==> config.mk <==
export PLATFORM = ihp-sg13g2
export DESIGN_NAME = ifu_prefetch
export DESIGN_NICKNAME = d
export VERILOG_FILES = /design/src/rtl/ifu_pkg.sv /design/src/rtl/fetch_queue.sv /design/src/rtl/ifu_prefetch.sv
export SDC_FILE = /design/constraint.sdc
export NUM_CORES = 1
export LEC_CHECK = 0
export BUFFER_PORTS_ARGS = -buffer_cell sg13g2_buf_4
export CAP_MARGIN = 40
export CORE_AREA = 24 24 282 285
export CTS_CLUSTER_DIAMETER = 80
export CTS_CLUSTER_SIZE = 4
export DETAILED_ROUTE_END_ITERATION = 6
export DIE_AREA = 0 0 306 309
export GPL_TIMING_DRIVEN = 1
export HOLD_SLACK_MARGIN = 0.03
export PLACE_DENSITY = 0.53
export SYNTH_ARGS = -nofsm -noshare
export SYNTH_HDL_FRONTEND = slang
export SYNTH_SLANG_ARGS = --single-unit
==> constraint.sdc <==
create_clock -name clk -period 1.5 [get_ports clk]
set_input_delay 0.15 -clock clk [delete_from_list [all_inputs] [get_ports clk]]
set_output_delay 0.15 -clock clk [all_outputs]
set_load 0.05 [all_outputs]
==> src/rtl/ifu_pkg.sv <==
// Shared constants and the prefetch-queue entry type for the instruction fetch unit.
package ifu_pkg;

  localparam logic [31:0] RESET_PC_DEFAULT = 32'h0000_3000;
  localparam logic [31:0] EXC_VEC          = 32'h0000_4180;
  localparam logic [31:0] NOP              = 32'h0000_0000;

  // One prefetched word: instruction, its fetch address and the AdEL flag.
  typedef struct packed {
    logic [31:0] instr;
    logic [31:0] pc;
    logic        exc;
  } fq_entry_t;

endpackage

==> src/rtl/fetch_queue.sv <==
// Small synchronous FIFO holding prefetched entries; clr or flush empties it in one cycle.
module fetch_queue
  import ifu_pkg::*;
#(
  parameter int DEPTH = 2
)(
  input  logic                         clk,
  input  logic                         clr,
  input  logic                         flush,
  input  logic                         push,
  input  fq_entry_t                    din,
  input  logic                         pop,
  output fq_entry_t                    dout,
  output logic [$clog2(DEPTH+1)-1:0]   count,
  output logic                         full,
  output logic                         empty
);

  localparam int PW = (DEPTH > 1) ? $clog2(DEPTH) : 1;
  localparam int CW = $clog2(DEPTH + 1);

  fq_entry_t       mem_r [DEPTH];
  logic [PW-1:0]   rd_r;
  logic [PW-1:0]   wr_r;
  logic [CW-1:0]   count_r;
  logic            push_ok_s;
  logic            pop_ok_s;

  // Advance a ring pointer, wrapping at DEPTH (which need not be a power of two).
  function automatic logic [PW-1:0] ptr_inc(input logic [PW-1:0] p);
    return (p == PW'(DEPTH - 1)) ? '0 : p + PW'(1);
  endfunction

  // Accept a push when there is room or the head leaves in the same cycle.
  always_comb begin
    pop_ok_s  = pop & (count_r != '0);
    push_ok_s = push & ((count_r != CW'(DEPTH)) | pop_ok_s);
  end

  // Storage, pointers and occupancy.
  always_ff @(posedge clk) begin
    if (clr) begin
      for (int i = 0; i < DEPTH; i++) begin
        mem_r[i] <= '0;
      end
      rd_r    <= '0;
      wr_r    <= '0;
      count_r <= '0;
    end else if (flush) begin
      rd_r    <= '0;
      wr_r    <= '0;
      count_r <= '0;
    end else begin
      if (push_ok_s) begin
        mem_r[wr_r] <= din;
        wr_r        <= ptr_inc(wr_r);
      end
      if (pop_ok_s) begin
        rd_r <= ptr_inc(rd_r);
      end
      count_r <= count_r + CW'(push_ok_s) - CW'(pop_ok_s);
    end
  end

  // Head entry and status flags straight from the registers.
  always_comb begin
    dout  = mem_r[rd_r];
    count = count_r;
    full  = (count_r == CW'(DEPTH));
    empty = (count_r == '0);
  end

endmodule

==> src/rtl/ifu_prefetch.sv <==
// Instruction fetch unit: fetch PC, one-cycle-latency ROM interface, prefetch queue,
// branch/interrupt redirect and fetch address error (AdEL) reporting.
module ifu_prefetch
  import ifu_pkg::*;
#(
  parameter logic [31:0] RESET_PC = RESET_PC_DEFAULT,
  parameter int          IMEM_AW  = 12,
  parameter int          FQ_DEPTH = 2
)(
  input  logic               clk,
  input  logic               clr,
  input  logic               stall,
  input  logic               branch,
  input  logic               intreq,
  input  logic [31:0]        npcout,
  output logic               imem_en,
  output logic [IMEM_AW-1:0] imem_addr,
  input  logic [31:0]        imem_rdata,
  output logic               valid,
  output logic [31:0]        instr,
  output logic [31:0]        pc8,
  output logic               exc_adel
);

  localparam int          CW      = $clog2(FQ_DEPTH + 1);
  localparam logic [CW:0] DEPTH_C = (CW + 1)'(FQ_DEPTH);
  localparam logic [32:0] WIN_END = {1'b0, RESET_PC} + (33'd4 << IMEM_AW);

  logic [31:0]  fpc_r;
  logic [31:0]  tag_r;
  logic         inflight_r;
  logic         err_done_r;

  logic [CW-1:0] count_s;
  logic          full_s;
  logic          empty_s;
  logic [CW:0]   demand_s;
  logic          pop_s;
  logic          bad_s;
  logic          issue_s;
  logic          fetch_s;
  logic          err_push_s;
  logic          redirect_s;
  logic          push_s;
  logic          fq_pop_s;
  fq_entry_t     push_entry_s;
  fq_entry_t     head_s;

  // Fetch decision: address check, queue-space accounting (queued + in flight - leaving) and redirect.
  always_comb begin
    pop_s      = ~empty_s & ~stall;
    bad_s      = (fpc_r[1:0] != 2'b00) | (fpc_r < RESET_PC) | ({1'b0, fpc_r} >= WIN_END);
    demand_s   = {1'b0, count_s} + {{CW{1'b0}}, inflight_r} - {{CW{1'b0}}, pop_s};
    issue_s    = (demand_s < DEPTH_C);
    fetch_s    = issue_s & ~bad_s;
    // An error entry waits behind any response still in flight so program order is kept,
    // and is reported only once until the next redirect.
    err_push_s = issue_s & bad_s & ~inflight_r & ~err_done_r;
    redirect_s = intreq | (branch & ~stall);
    fq_pop_s   = pop_s & ~redirect_s;
    push_s     = ~redirect_s & (inflight_r | err_push_s) & (~full_s | fq_pop_s);
    if (inflight_r) begin
      push_entry_s = '{imem_rdata, tag_r, 1'b0};
    end else begin
      push_entry_s = '{NOP, fpc_r, 1'b1};
    end
  end

  // Fetch PC, in-flight tag and the one-shot error latch; a redirect squashes the in-flight read.
  always_ff @(posedge clk) begin
    if (clr) begin
      fpc_r      <= RESET_PC;
      tag_r      <= RESET_PC;
      inflight_r <= 1'b0;
      err_done_r <= 1'b0;
    end else if (redirect_s) begin
      fpc_r      <= npcout;
      inflight_r <= 1'b0;
      err_done_r <= 1'b0;
    end else begin
      inflight_r <= fetch_s;
      if (fetch_s) begin
        fpc_r <= fpc_r + 32'd4;
        tag_r <= fpc_r;
      end
      if (err_push_s) begin
        err_done_r <= 1'b1;
      end
    end
  end

  fetch_queue #(
    .DEPTH (FQ_DEPTH)
  ) u_fq (
    .clk   (clk),
    .clr   (clr),
    .flush (redirect_s),
    .push  (push_s),
    .din   (push_entry_s),
    .pop   (fq_pop_s),
    .dout  (head_s),
    .count (count_s),
    .full  (full_s),
    .empty (empty_s)
  );

  // ROM interface and head-of-queue presentation to decode.
  always_comb begin
    imem_en   = fetch_s & ~clr;
    imem_addr = IMEM_AW'((fpc_r - RESET_PC) >> 2);
    valid     = ~empty_s;
    if (~empty_s) begin
      instr    = head_s.exc ? NOP : head_s.instr;
      pc8      = head_s.pc + 32'd8;
      exc_adel = head_s.exc;
    end else begin
      instr    = NOP;
      pc8      = fpc_r + 32'd8;
      exc_adel = 1'b0;
    end
  end

endmodule

# Word level (Yosys, flattened, before mapping)
# Memory sizes are Yosys's and may differ from the RTL's. A register that Yosys moved wholly into a read port is not among the register bits.
# Index checks and enable logic that the tools add are counted.
op_classes:
  add_sub_neg: 10
  n_lt_le_gt_ge: 3
  eq_ne: 2
  muxes: 20
  bitwise_logic: 26
  n_reduce_logical: 7
op_table:
  columns: ["cell", "n"]
  rows:
  - ["$mux W32", 5]
  - ["$mux W65", 2]
  - ["$reduce_or A65 Y1", 1]
  - ["$add A32 B4 Y32 const B", 2]
  - ["$add A32 B3 Y32 const B", 1]
  - ["$ge A32 B15 Y1 const B", 1]
  - ["$lt A32 B14 Y1 const B", 1]
  - ["$sub A14 B14 Y14 const B", 1]
  - ["$mux W1", 13]
  - ["$and A1 B1 Y1", 12]
  - ["$not A1 Y1", 8]
  - ["$or A1 B1 Y1", 6]
  - ["$reduce_bool A2 Y1", 3]
  - ["$add A2 B1 Y3", 1]
  - ["$lt A3 B2 Y1 const B", 1]
  - ["$sub A3 B1 Y3", 1]
  - ["$add A1 B1 Y1 const B", 2]
  - ["$add A2 B1 Y2", 1]
  - ["$eq A2 B2 Y1 const B", 1]
  - ["$logic_not A2 Y1", 1]
  - ["$ne A2 B2 Y1 const B", 1]
  - ["$reduce_and A2 Y1", 1]
  - ["$reduce_or A2 Y1", 1]
  - ["$sub A2 B1 Y2", 1]
word_totals:
  regBits: 70
  ramBits: 130
  out_inout_bits: 79
  word_cells: 76
  mem_count: 1
memory_table:
  columns: ["memory", "words", "width", "read_ports", "rd_clocked_by_memory_dff", "write_ports", "line_no", "rtl"]
  rows:
  - ["u_fq.mem_r", 2, 65, 1, 1, 2, "fetch_queue.sv:22", "fq_entry_t mem_r [DEPTH];"]

# Depth between registers and ports, before layout
# Gate-level depths: netlist of the first run.
depth:
  ltp_word: 18
  ltp_mapped: 12
  ltp_nobuf: 7

# Cells and area by module
# A second synthesis of the first run with hierarchy kept.
hier_totals:
  cells_unflattened: 1154
  area_unflattened_um2: 21362.6
modules_own_cells:
  columns: ["mod", "instances", "cells_per_inst", "area_each_um2"]
  rows:
  - ["fetch_queue", 1, 526, 12230.9]
  - ["ifu_prefetch", 1, 628, 9131.7]

# Worst setup path after synthesis of the first run
# Ideal clock, no wire load.
synth_path:
  path_kind: "register -> output"
  startpoint: "register u_fq.count_r[1], in the netlist u_fq.count[1]"
  endpoint: "output pc8[31]"
  arrival_time_ps: 1657
  required_ps: 1350
  path_slack_ps: -307
  path_stages_with_launch: 12
  cell_sequence: "dfrbpq_1 -> buf_16 -> nor2_2 -> buf_8 -> inv_16 -> mux2_2 -> nand4_1 -> buf_2 -> nor4_2 -> buf_8 -> nand4_1 -> xnor2_1"
synth_via:
  elab_chain_cells: 2
synth_lines:
  columns: ["item", "line_no", "rtl"]
  rows:
  - ["start: declaration", "fetch_queue.sv:25", "logic [CW-1:0] count_r;"]
  - ["start signal: assignment", "fetch_queue.sv:61", "count_r <= count_r + CW'(push_ok_s) - CW'(pop_ok_s);"]
  - ["$logic_not A2 Y1", "fetch_queue.sv:70", "empty = (count_r == '0);"]
  - ["$mux W32", "ifu_prefetch.sv:112", "if (~empty_s) begin"]
  - ["end: declaration", "ifu_prefetch.sv:21", "output logic [31:0] pc8,"]
# No other way between the ends.

# Final worst setup path of the first run
layout_path:
  startpoint: "register u_fq.count_r[1], in the netlist u_fq.count[1]"
  endpoint: "output pc8[26]"
# The elaborated chain is that of the path after synthesis.

==> out/results.tsv, run 1 <==
metric	value	unit
Min-Delay Path Class	in2reg	
Final Hold Viols	0	
area of the multi-input gates	10100	sq um
share of cells above drive strength 1	29.07	%
WHS Path Cells	3	
WP data arrival	1.94	ns
H-tree Lvls	3	
GRT Residual Overflow	0	
WL per Instance	27.80	um
pre-CTS WS	-0.2674	ns
Vias	10916	
Internal	14.25	mW
pins over their fanout limit	0	
relative slew slack	89.04	%
Tap Count	0	
synth unique cells	32	
DP HPWL	39.89	mm
max-cap viol count	0	
area of the mapped netlist	20410	sq um
largest net degree at the start of global routing	9	
CTS Sinks	201	
CP startpoint kind	flip-flop	
Worst R2R Path Depth	11	
Psw	3.270	mW
Reg2Reg Setup Slack	-0.11	ns
leakage power	2408	nW
fin nets	1988	
Highest Clock Rate	477.3	MHz
die area	94550	sq um
number of diodes	0	
Seq/Total Area, Yosys	48.25	%
WP data required	1.35	ns
status	finished, violations left	
core area	66250	sq um
initial core utilization	30.80	%
actual slew at the worst max-slew pin	0.2747	ns
most frequent cells in the layout	tiehi (201), buf_1 (198), dfrbpq_1 (197)	
CTS clock-pin slew for the worst setup and hold paths	0.02	ns
Placer Congestion	0.5246	
WL final	53.65	mm
drt pass-1 iters	6	
# placed instances	1764	
part of the power in registers	42.9	%
Comb pwr share	10.9	%
Final Critical Period	2.095	ns
Worst Skew	0.01241	ns
die width	306	um
FILL cells	3736	
Slew Viols, Final	0	
violated checks	setup timing	
Peak VDD IR	0.01173	V
Crit path buffers/inverters	7	
area grow syn2layout	60.10	%
Max stage delay cell, worst path	nor4_2	
die span in y	309	um
fin area	32670	sq um
Via density	5.656	
Crit path top cell by count	buf_8	
crit end category	output port	
Levels on crit path	13	
CP Cell Sequence	nor2_2 -> buf_8 -> inv_16 -> buf_8 -> mux2_1 -> nand3_1 -> buf_4 -> nor4_2 -> buf_8 -> buf_1 -> nand4_1 -> xnor2_1 -> buf_8	
Hold Crit Start	npcout[12]	
synth warn	1	
Iteration-0 DRC Markers	519	
Rows	68	
total CTS buffers	61	
synthesized flop and latch total	201	
CP Class	reg2out	
critical path's largest stage delay	0.19	ns
pwr/cell area	536.4	nW/um^2
switching part of the total	18.66	%
Worst Setup Slack, final	-0.5950	ns
placed inst area	25670	sq um
antenna-violating nets left	0	
Storage cell area	9854	sq um
non-filler cells, final	1930	
Clock power frac	46.2	%
setup TNS	-24.10	ns
initial antenna violation count	0	
Clk Latency, worst-skew pair	0.33	ns
Port-buffer cells	147	
Final Setup Violations	219	
hold endpoint	fpc_r[12]	
clock buffer depth	3	
commonest non-fill, non-tap cell in the layout	tiehi	
maximum fanout along the worst path	8	
RSZ-0062 raised after global routing	true	
first-pass GRT wire length	79.21	mm
top-level port count	148	
DRC viols	0	
vias in the first global route	11445	
final worst-path cycle share	139.7	%
CP delay by family, top	buffers and inverters	
Root Driver	buf_8	
FF-to-FF Start	fpc_r[27]	
CTS tree	done	
GRT Overall Usage	7.150	%
cell count after synthesis	1264	
Avg Cell Area, Syn	16.14	sq um
R2R Path End	u_fq.mem_r[0][9]	
==> metal layers <==
layer	vias to the layer above	global-route usage, %	routed length [um]
Metal1	5708	-	-
Metal2	5034	17.20	28820
Metal3	168	11.92	23880
Metal4	6	0	929
Metal5	-	0	13
==> cell families (layout without fill, tap and decap cells) <==
logic type / after synthesis / in the layout / synth area share (%)
multiplexers: 80 / 80 / 7.157
flip-flops: 201 / 201 / 48.25
buffers and inverters: 155 / 621 / 7.371
other: 1 / 201 / 0.03557
AO/OA/AOI/OAI: 309 / 309 / 13.85
XOR/XNOR: 40 / 40 / 2.845
AND/OR/NAND/NOR: 478 / 478 / 20.49
==> power by group through the flow <==
stage	Combinational (mW)	Clock (mW)	Sequential (mW)
floorplan	0.789	0	7.53
global placement	1.40	0	7.55
detailed placement	1.41	0	7.55
finish	1.92	8.10	7.51
global route	2.05	8.44	7.52
CTS	1.61	8.17	7.50
==> timing repair <==
action,CTS,global route
gates resized for setup,94,274
pin swaps,38,186
hold buffers,61,1
setup buffers,13,22
setup endpoints to repair,235,237
hold endpoints to repair,93,1
==> synth_stat cells, drive strengths merged <==
master / number / area, sq um
a22oi: 1 / 10.85
nand3: 83 / 753.0
nand2b: 8 / 72.58
o21ai: 83 / 753.0
a221oi: 2 / 29.03
a21oi: 220 / 1996
nand4: 11 / 119.8
a21o: 3 / 38.10
nor2b: 41 / 372.0
inv: 8 / 72.58
and4: 4 / 58.06
xnor2: 23 / 333.8
and2: 32 / 290.3
xor2: 17 / 246.8
mux2: 80 / 1461
tiehi: 1 / 7.258
nor3: 140 / 1277
nor4: 8 / 97.98
and3: 6 / 76.20
nor2: 52 / 388.3
dfrbpq: 201 / 9847
nand2: 93 / 675.0
buf: 147 / 1432
==> layout make-up <==
type | count | share of cell area [%]
Inverter | 8 | 0.2221
Timing Repair Buffer | 539 | 25.62
Clock buffer | 70 | 8.536
Clock inverter | 4 | 0.08330
Sequential cell | 201 | 30.16
Tie cell | 201 | 4.465
Multi-Input combinational cell | 907 | 30.91
==> worst max-delay path by stage <==
stage                  start       to  slack, ns
6_report       u_fq.count[1]  pc8[26]      -0.59
5_1_grt            flip-flop  pc8[28]      -0.75
4_1_cts            flip-flop  pc8[23]      -0.61
3_5_place_dp       flip-flop  pc8[23]      -0.27
3_3_place_gp       flip-flop  pc8[23]      -0.23
2_1_floorplan  u_fq.count[1]  pc8[31]      -0.28
==> metrics by stage <==
step	util (%)	hold slack, ns	power, mW
floorplan	-	0.2545	8.322
global placement	38.72	0.2639	8.958
detailed placement	38.74	0.2665	8.964
CTS	45.77	0.03036	17.29
global route	49.31	0.03437	18.01
finish	49.31	0.06053	17.52
==> worst reg2reg max path, delay by kind of cell (launching register included) <==
kind	cells	stage delay [ns]
AOI/OAI and AO/OA	2	0.25
buffers and inverters	5	0.54
and+or+nand+nor	4	0.50
DFF	1	0.18
==> state kept, by name (all words and copies together), names as in the netlist, named ones only <==
register	flops
fpc_r	32
err_done_r	1
u_fq.count	2
u_fq.rd_r	1
inflight_r	1
u_fq.wr_r	1
u_fq.mem_r	130
tag_r	32
No activity file was read; power rests on OpenSTA's default activity.
==> run 2, diff against run 1 <==
--- a/config.mk
+++ b/config.mk
@@ -7,14 +7,15 @@
 export LEC_CHECK = 0
 export BUFFER_PORTS_ARGS = -buffer_cell sg13g2_buf_4
 export CAP_MARGIN = 40
-export CORE_AREA = 24 24 282 285
+export CORE_AREA = 24 24 288 291
 export CTS_CLUSTER_DIAMETER = 80
 export CTS_CLUSTER_SIZE = 4
 export DETAILED_ROUTE_END_ITERATION = 6
-export DIE_AREA = 0 0 306 309
+export DIE_AREA = 0 0 312 315
 export GPL_TIMING_DRIVEN = 1
 export HOLD_SLACK_MARGIN = 0.03
-export PLACE_DENSITY = 0.53
+export PLACE_DENSITY = 0.52
 export SYNTH_ARGS = -nofsm -noshare
 export SYNTH_HDL_FRONTEND = slang
+export SYNTH_HIERARCHICAL = 1
 export SYNTH_SLANG_ARGS = --single-unit
==> out/results.tsv, run 2 <==
metric	value	unit	change
status	finished, violations left		
violated checks	setup timing		
post-synth top area cell	dfrbpq_1		
Min-Delay Path Class	in2reg		
Final Setup Violations	204		-6.8%
Vias	9444		-13%
WP data required	1.35	ns	about the same
Tap Count	0		unchanged
commonest non-fill, non-tap cell in the layout	mux2_1		
drt pass-1 iters	4		-2
number of diodes	0		unchanged
Highest Clock Rate	471.9	MHz	-1.1%
WP data arrival	1.97	ns	+0.03 ns
Worst Skew	0.01182	ns	-0.0005946 ns
FILL cells	3997		+7.0%
critical path's largest stage delay	0.23	ns	+0.04 ns
GRT Residual Overflow	0		unchanged
actual slew at the worst max-slew pin	0.2422	ns	-0.03250 ns
CP Class	reg2out		
area of the multi-input gates	10380	sq um	+2.8%
GRT Overall Usage	6.329	%	-0.82 points
CTS clock-pin slew for the worst setup and hold paths	0.02	ns	about the same
initial antenna violation count	0		unchanged
Port-buffer cells	147		unchanged
Final Hold Viols	0		unchanged
pwr/cell area	519.8	nW/um^2	-3.1%
pins over their fanout limit	0		unchanged
Max stage delay cell, worst path	dfrbpq_2		
cell count after synthesis	1154		-8.7%
WL per Instance	26.07	um	-6.2%
top-level port count	148		unchanged
Seq/Total Area, Yosys	46.09	%	-2.2 points
total CTS buffers	61		unchanged
biggest regs	u_fq/mem_r x130, fpc_r x32, tag_r x32		
clock buffer depth	3		unchanged
most common flop cell mapped by yosys	dfrbpq_1		
WL final	47.41	mm	-12%
relative slew slack	90.34	%	+1.3 points
area of the mapped netlist	21360	sq um	+4.7%
leakage power	2582	nW	+7.2%
Biggest register	u_fq/mem_r		
synthesized flop and latch total	201		unchanged
maximum fanout along the worst path	7		-1
Placer Congestion	0.5246		unchanged
largest net degree at the start of global routing	9		unchanged
max-cap viol count	0		unchanged
RSZ-0062 raised after global routing	true		
DRC viols	0		unchanged
area grow syn2layout	50.66	%	
H-tree Lvls	3		unchanged
Root Driver	buf_8		
die area	98280	sq um	+3.9%
CP delay by family, top	buffers and inverters		
setup TNS	-51.24	ns	-27.15 ns
share of cells above drive strength 1	22.26	%	-6.8 points
CP startpoint kind	flip-flop		
post-synth top area share	46.09	%	-2.2 points
final worst-path cycle share	141.3	%	+1.6 points
die span in y	315	um	+1.9%
Slew Viols, Final	0		unchanged
Final Critical Period	2.119	ns	+0.02414 ns
synth unique cells	34		+6.3%
Worst Setup Slack, final	-0.6191	ns	-0.02414 ns
Via density	5.192		-8.2%
core area	68860	sq um	+3.9%
vias in the first global route	10603		-7.4%
Iteration-0 DRC Markers	314		-39%
die width	312	um	+2.0%
Clk Latency, worst-skew pair	0.33	ns	about the same
crit end category	output port		
antenna-violating nets left	0		unchanged
Core Util, Final	46.74	%	-2.6 points
fin nets	1877		-5.6%
Crit path buffers/inverters	6		-1
CP Cell Sequence	buf_8 -> buf_1 -> mux2_1 -> nand2_1 -> nor4_1 -> a21oi_1 -> buf_4 -> buf_4 -> nor3_2 -> buf_1 -> nand2_2 -> xnor2_1 -> buf_8		
Largest register FFs	130		unchanged
most frequent cells in the layout	mux2_1 (246), buf_1 (208), tiehi (201)		
# placed instances	1659		-6.0%
non-filler cells, final	1819		-5.8%
total power	16.73	mW	-4.5%
Commonest cells post-synth	mux2_1 (253), dfrbpq_1 (201), nor2b_1 (139)		
synth warn	4		+3
Peak VDD IR	0.01881	V	+60%
first-pass GRT wire length	73.01	mm	-7.8%
CTS Sinks	201		unchanged
worst hold slack	0.08059	ns	+0.02006 ns
Avg Cell Area, Syn	18.51	sq um	+15%
DP HPWL	36.81	mm	-7.7%
initial core utilization	31.03	%	+0.22 points
most frequent cell after synthesis	mux2_1		
top cells by area, synth	dfrbpq_1 (46%), mux2_1 (21%), nor2b_1 (5.9%)		
Rows	69		+1.5%
CTS tree	done		
Storage cell area	9852	sq um	about the same
-- run 2: cell families (layout without fill, tap and decap cells) --
family | count (synthesis) | after routing | share of synthesized area (%)
buffers and inverters | 124 | 590 | 6.693
XOR/XNOR | 48 | 48 | 3.261
multiplexers | 253 | 253 | 21.49
flip-flops | 201 | 201 | 46.09
AO/OA/AOI/OAI | 90 | 90 | 3.966
other | 2 | 201 | 0.06795
AND/OR/NAND/NOR | 436 | 436 | 18.43
-- run 2: worst paths after layout --
| kind | startpoint | end | slack, ns | depth (start not counted) |
|---|---|---|---|---|
| worst max register to register | u_fq/count[0] | u_fq/mem_r[1][22] | -0.27 | 12 |
| worst min register to register | tag_r[18] | tag_r[18] | 0.27 | 1 |
| worst max-delay path | flip-flop | pc8[22] | -0.62 | 13 |
| worst min-delay path | npcout[13] | fpc_r[13] | 0.08 | 3 |
-- run 2: what timing repair did --
item | CTS | global route
pin swaps | 64 | 31
endpoints found under the setup margin | 243 | 245
hold buffers | 28 | 0
hold endpoints to repair | 28 | 0
setup buffers | 41 | 29
resized for setup | 200 | 59
-- run 2: worst reg2reg max path: stages (launching register included) --
cell and delay [ns]:
dfrbpq_2 0.19, buf_8 0.07, or3_1 0.17, xnor2_1 0.12, or4_1 0.19, a221oi_1 0.19, o21ai_1 0.10, buf_2 0.10
nor2_2 0.08, buf_2 0.12, buf_16 0.09, buf_8 0.07, mux2_1 0.15
-- run 2: through the flow --
step,cell area (sq um),setup slack [ns]
floorplan,23130,-0.3691
global placement,26220,-0.3836
detailed placement,26220,-0.3924
CTS,31570,-0.7079
global route,32190,-0.8254
finish,32190,-0.6191
-- run 2: layer usage --
metal	global-route usage (%)	up-vias	wire length, um
Metal5	0	-	0
Metal4	0	0	481
Metal3	10.62	65	21470
Metal2	15.14	4209	25460
Metal1	-	5170	-
-- run 2: final cells by class --
class | count | area share, %
sequential | 201 | 30.61
tie | 201 | 4.532
clock buffer | 69 | 8.642
clock inverter | 5 | 0.09583
inverter | 16 | 0.2762
multi-input combinational | 827 | 32.25
timing repair buffer | 500 | 23.59
-- run 2: where the power goes --
| group | switching, mW | internal [mW] | total (mW) |
|---|---|---|---|
| combinational | 0.662 | 0.625 | 1.29 |
| sequential | 0.0294 | 7.36 | 7.39 |
| clock | 2.21 | 5.85 | 8.05 |
==> run 3, diff against run 2 <==
--- a/config.mk
+++ b/config.mk
@@ -5,16 +5,16 @@
 export SDC_FILE = /design/constraint.sdc
 export NUM_CORES = 1
 export LEC_CHECK = 0
-export BUFFER_PORTS_ARGS = -buffer_cell sg13g2_buf_4
 export CAP_MARGIN = 40
-export CORE_AREA = 24 24 288 291
+export CORE_AREA = 24 24 302 305
 export CTS_CLUSTER_DIAMETER = 80
 export CTS_CLUSTER_SIZE = 4
 export DETAILED_ROUTE_END_ITERATION = 6
-export DIE_AREA = 0 0 312 315
+export DIE_AREA = 0 0 326 329
+export DONT_BUFFER_PORTS = 1
 export GPL_TIMING_DRIVEN = 1
 export HOLD_SLACK_MARGIN = 0.03
-export PLACE_DENSITY = 0.52
+export PLACE_DENSITY = 0.46
 export SYNTH_ARGS = -nofsm -noshare
 export SYNTH_HDL_FRONTEND = slang
 export SYNTH_HIERARCHICAL = 1
==> out/results.tsv, run 3 (synthesis gave the netlist of run 2 again) <==
metric	value	unit	change
core area	76690	sq um	+11%
Worst Setup Slack, final	-0.5383	ns	+0.08083 ns
actual slew at the worst max-slew pin	0.3958	ns	+0.1536 ns
die span in y	329	um	+4.4%
pwr/cell area	549.1	nW/um^2	+5.6%
Via density	5.286		+1.8%
area grow syn2layout	48.09	%	
fin area	31640	sq um	-1.7%
wire length on Metal2	25.39	mm	-0.29%
fin nets	1787		-4.8%
Iteration-0 DRC Markers	312		-0.64%
Rows	73		+5.8%
most frequent cells in the layout	mux2_1 (245), tiehi (201), dfrbpq_1 (199)		
H-tree Lvls	3		unchanged
die width	326	um	+4.5%
initial core utilization	27.86	%	-3.2 points
number of diodes	0		unchanged
Vias	9177		-2.8%
DP HPWL	35.50	mm	-3.6%
Worst Skew	0.007636	ns	-0.004182 ns
crit end category	output port		
WP data arrival	1.89	ns	-0.08 ns
violated checks	setup timing		
Final Setup Violations	241		+18%
CP Class	reg2out		
GRT Residual Overflow	0		unchanged
first-pass GRT wire length	73.08	mm	about the same
Final Hold Viols	0		unchanged
Slew Viols, Final	0		unchanged
Min-Delay Path Class	in2reg		
CTS Sinks	201		unchanged
CTS tree	done		
WP data required	1.35	ns	about the same
worst hold slack	0.01333	ns	-0.06726 ns
clock buffer depth	3		unchanged
RSZ-0062 raised after global routing	true		
relative slew slack	84.21	%	-6.1 points
DRC viols	0		unchanged
wire length on Metal4	321	um	-33%
placed inst area	25630	sq um	-2.2%
WL per Instance	28.04	um	+7.6%
Biggest register	u_fq/mem_r		
Port-buffer cells	0		-100%
non-filler cells, final	1736		-4.6%
initial antenna violation count	0		unchanged
Highest Clock Rate	490.6	MHz	+4.0%
CTS clock-pin slew for the worst setup and hold paths	0.02	ns	about the same
Largest register FFs	130		unchanged
Root Driver	buf_16		
Placer Congestion	0.5142		-2.0%
vias in the first global route	10132		-4.4%
antenna-violating nets left	0		unchanged
Tap Count	0		unchanged
biggest regs	u_fq/mem_r x130, fpc_r x32, tag_r x32		
max-cap viol count	0		unchanged
# placed instances	1558		-6.1%
maximum fanout along the worst path	8		+1
top-level port count	148		unchanged
leakage power	3106	nW	+20%
WL Metal3	22.97	mm	+7.0%
Final Critical Period	2.038	ns	-0.08083 ns
total CTS buffers	61		unchanged
Peak VDD IR	0.01038	V	-45%
FILL cells	4628		+16%
WL final	48.68	mm	+2.7%
commonest non-fill, non-tap cell in the layout	mux2_1		
Core Util, Final	41.25	%	-5.5 points
pins over their fanout limit	0		unchanged
status	finished, violations left		
final worst-path cycle share	135.9	%	-5.4 points
drt pass-1 iters	4		unchanged
largest net degree at the start of global routing	162		+153
die area	107300	sq um	+9.1%
share of cells above drive strength 1	18.66	%	-3.6 points
setup TNS	-65.73	ns	-14.49 ns
CP startpoint kind	flip-flop		
GRT Overall Usage	5.903	%	-0.43 points
Clk Latency, worst-skew pair	0.28	ns	-0.05 ns
## run 3: worst paths after layout
check / startpoint / endpoint / slack, ns / cells after the start
worst min-delay path: clr / u_fq/count[0] / 0.01 / 1
worst max-delay path: flip-flop / pc8[29] / -0.54 / 12
worst max register to register: u_fq/count[1] / tag_r[11] / -0.37 / 17
worst min register to register: tag_r[27] / tag_r[27] / 0.27 / 1
## run 3: final cells by class
class / instances / area (sq um) / share of cell area [%]
inverters: 16 / 87.09 / 0.2753
flip-flops and latches: 201 / 9850 / 31.14
clock inverters: 5 / 30.84 / 0.09750
multi-input cells: 827 / 10340 / 32.69
repair buffers: 410 / 6840 / 21.62
clock buffers: 76 / 3028 / 9.572
tie cells: 201 / 1459 / 4.611
## run 3: power by group
group / total, mW / switching [mW] / internal, mW
sequential: 7.39 / 0.0297 / 7.36
combinational: 1.24 / 0.627 / 0.617
clock: 8.74 / 2.37 / 6.36
## run 3: worst max-delay path, cell delays in order (launching register included)
cell and delay [ns]:
dfrbpq_2 0.20, buf_8 0.10, mux2_1 0.17, nand4_1 0.13, buf_2 0.11, nor4_2 0.10
a21oi_2 0.06, buf_8 0.10, buf_16 0.08, nor3_2 0.10, nand3_1 0.13, xnor2_1 0.18
buf_8 0.14
## run 3: stage by stage
stage / setup slack, ns / power, mW
global route: -0.7326 / 17.84
global placement: -0.3694 / 8.451
detailed placement: -0.3433 / 8.450
floorplan: -0.3691 / 8.109
CTS: -0.6290 / 17.46
finish: -0.5383 / 17.37
## run 3: per-layer routing
layer   global-route usage (%)  up-vias  share of wire [%]
Metal5                       0        -                  0
Metal2                   13.57     4116                 52
Metal1                       -     5015                  -
Metal3                   10.34       46                 47
Metal4                       0        0               0.66
## run 3: timing repair
| action | CTS | global route |
|---|---|---|
| endpoints found under the hold margin | 35 | 1 |
| setup endpoints to repair | 244 | 257 |
| pin swaps | 60 | 28 |
| gates resized for setup | 168 | 28 |
| setup buffers | 42 | 14 |
| hold buffers | 54 | 1 |
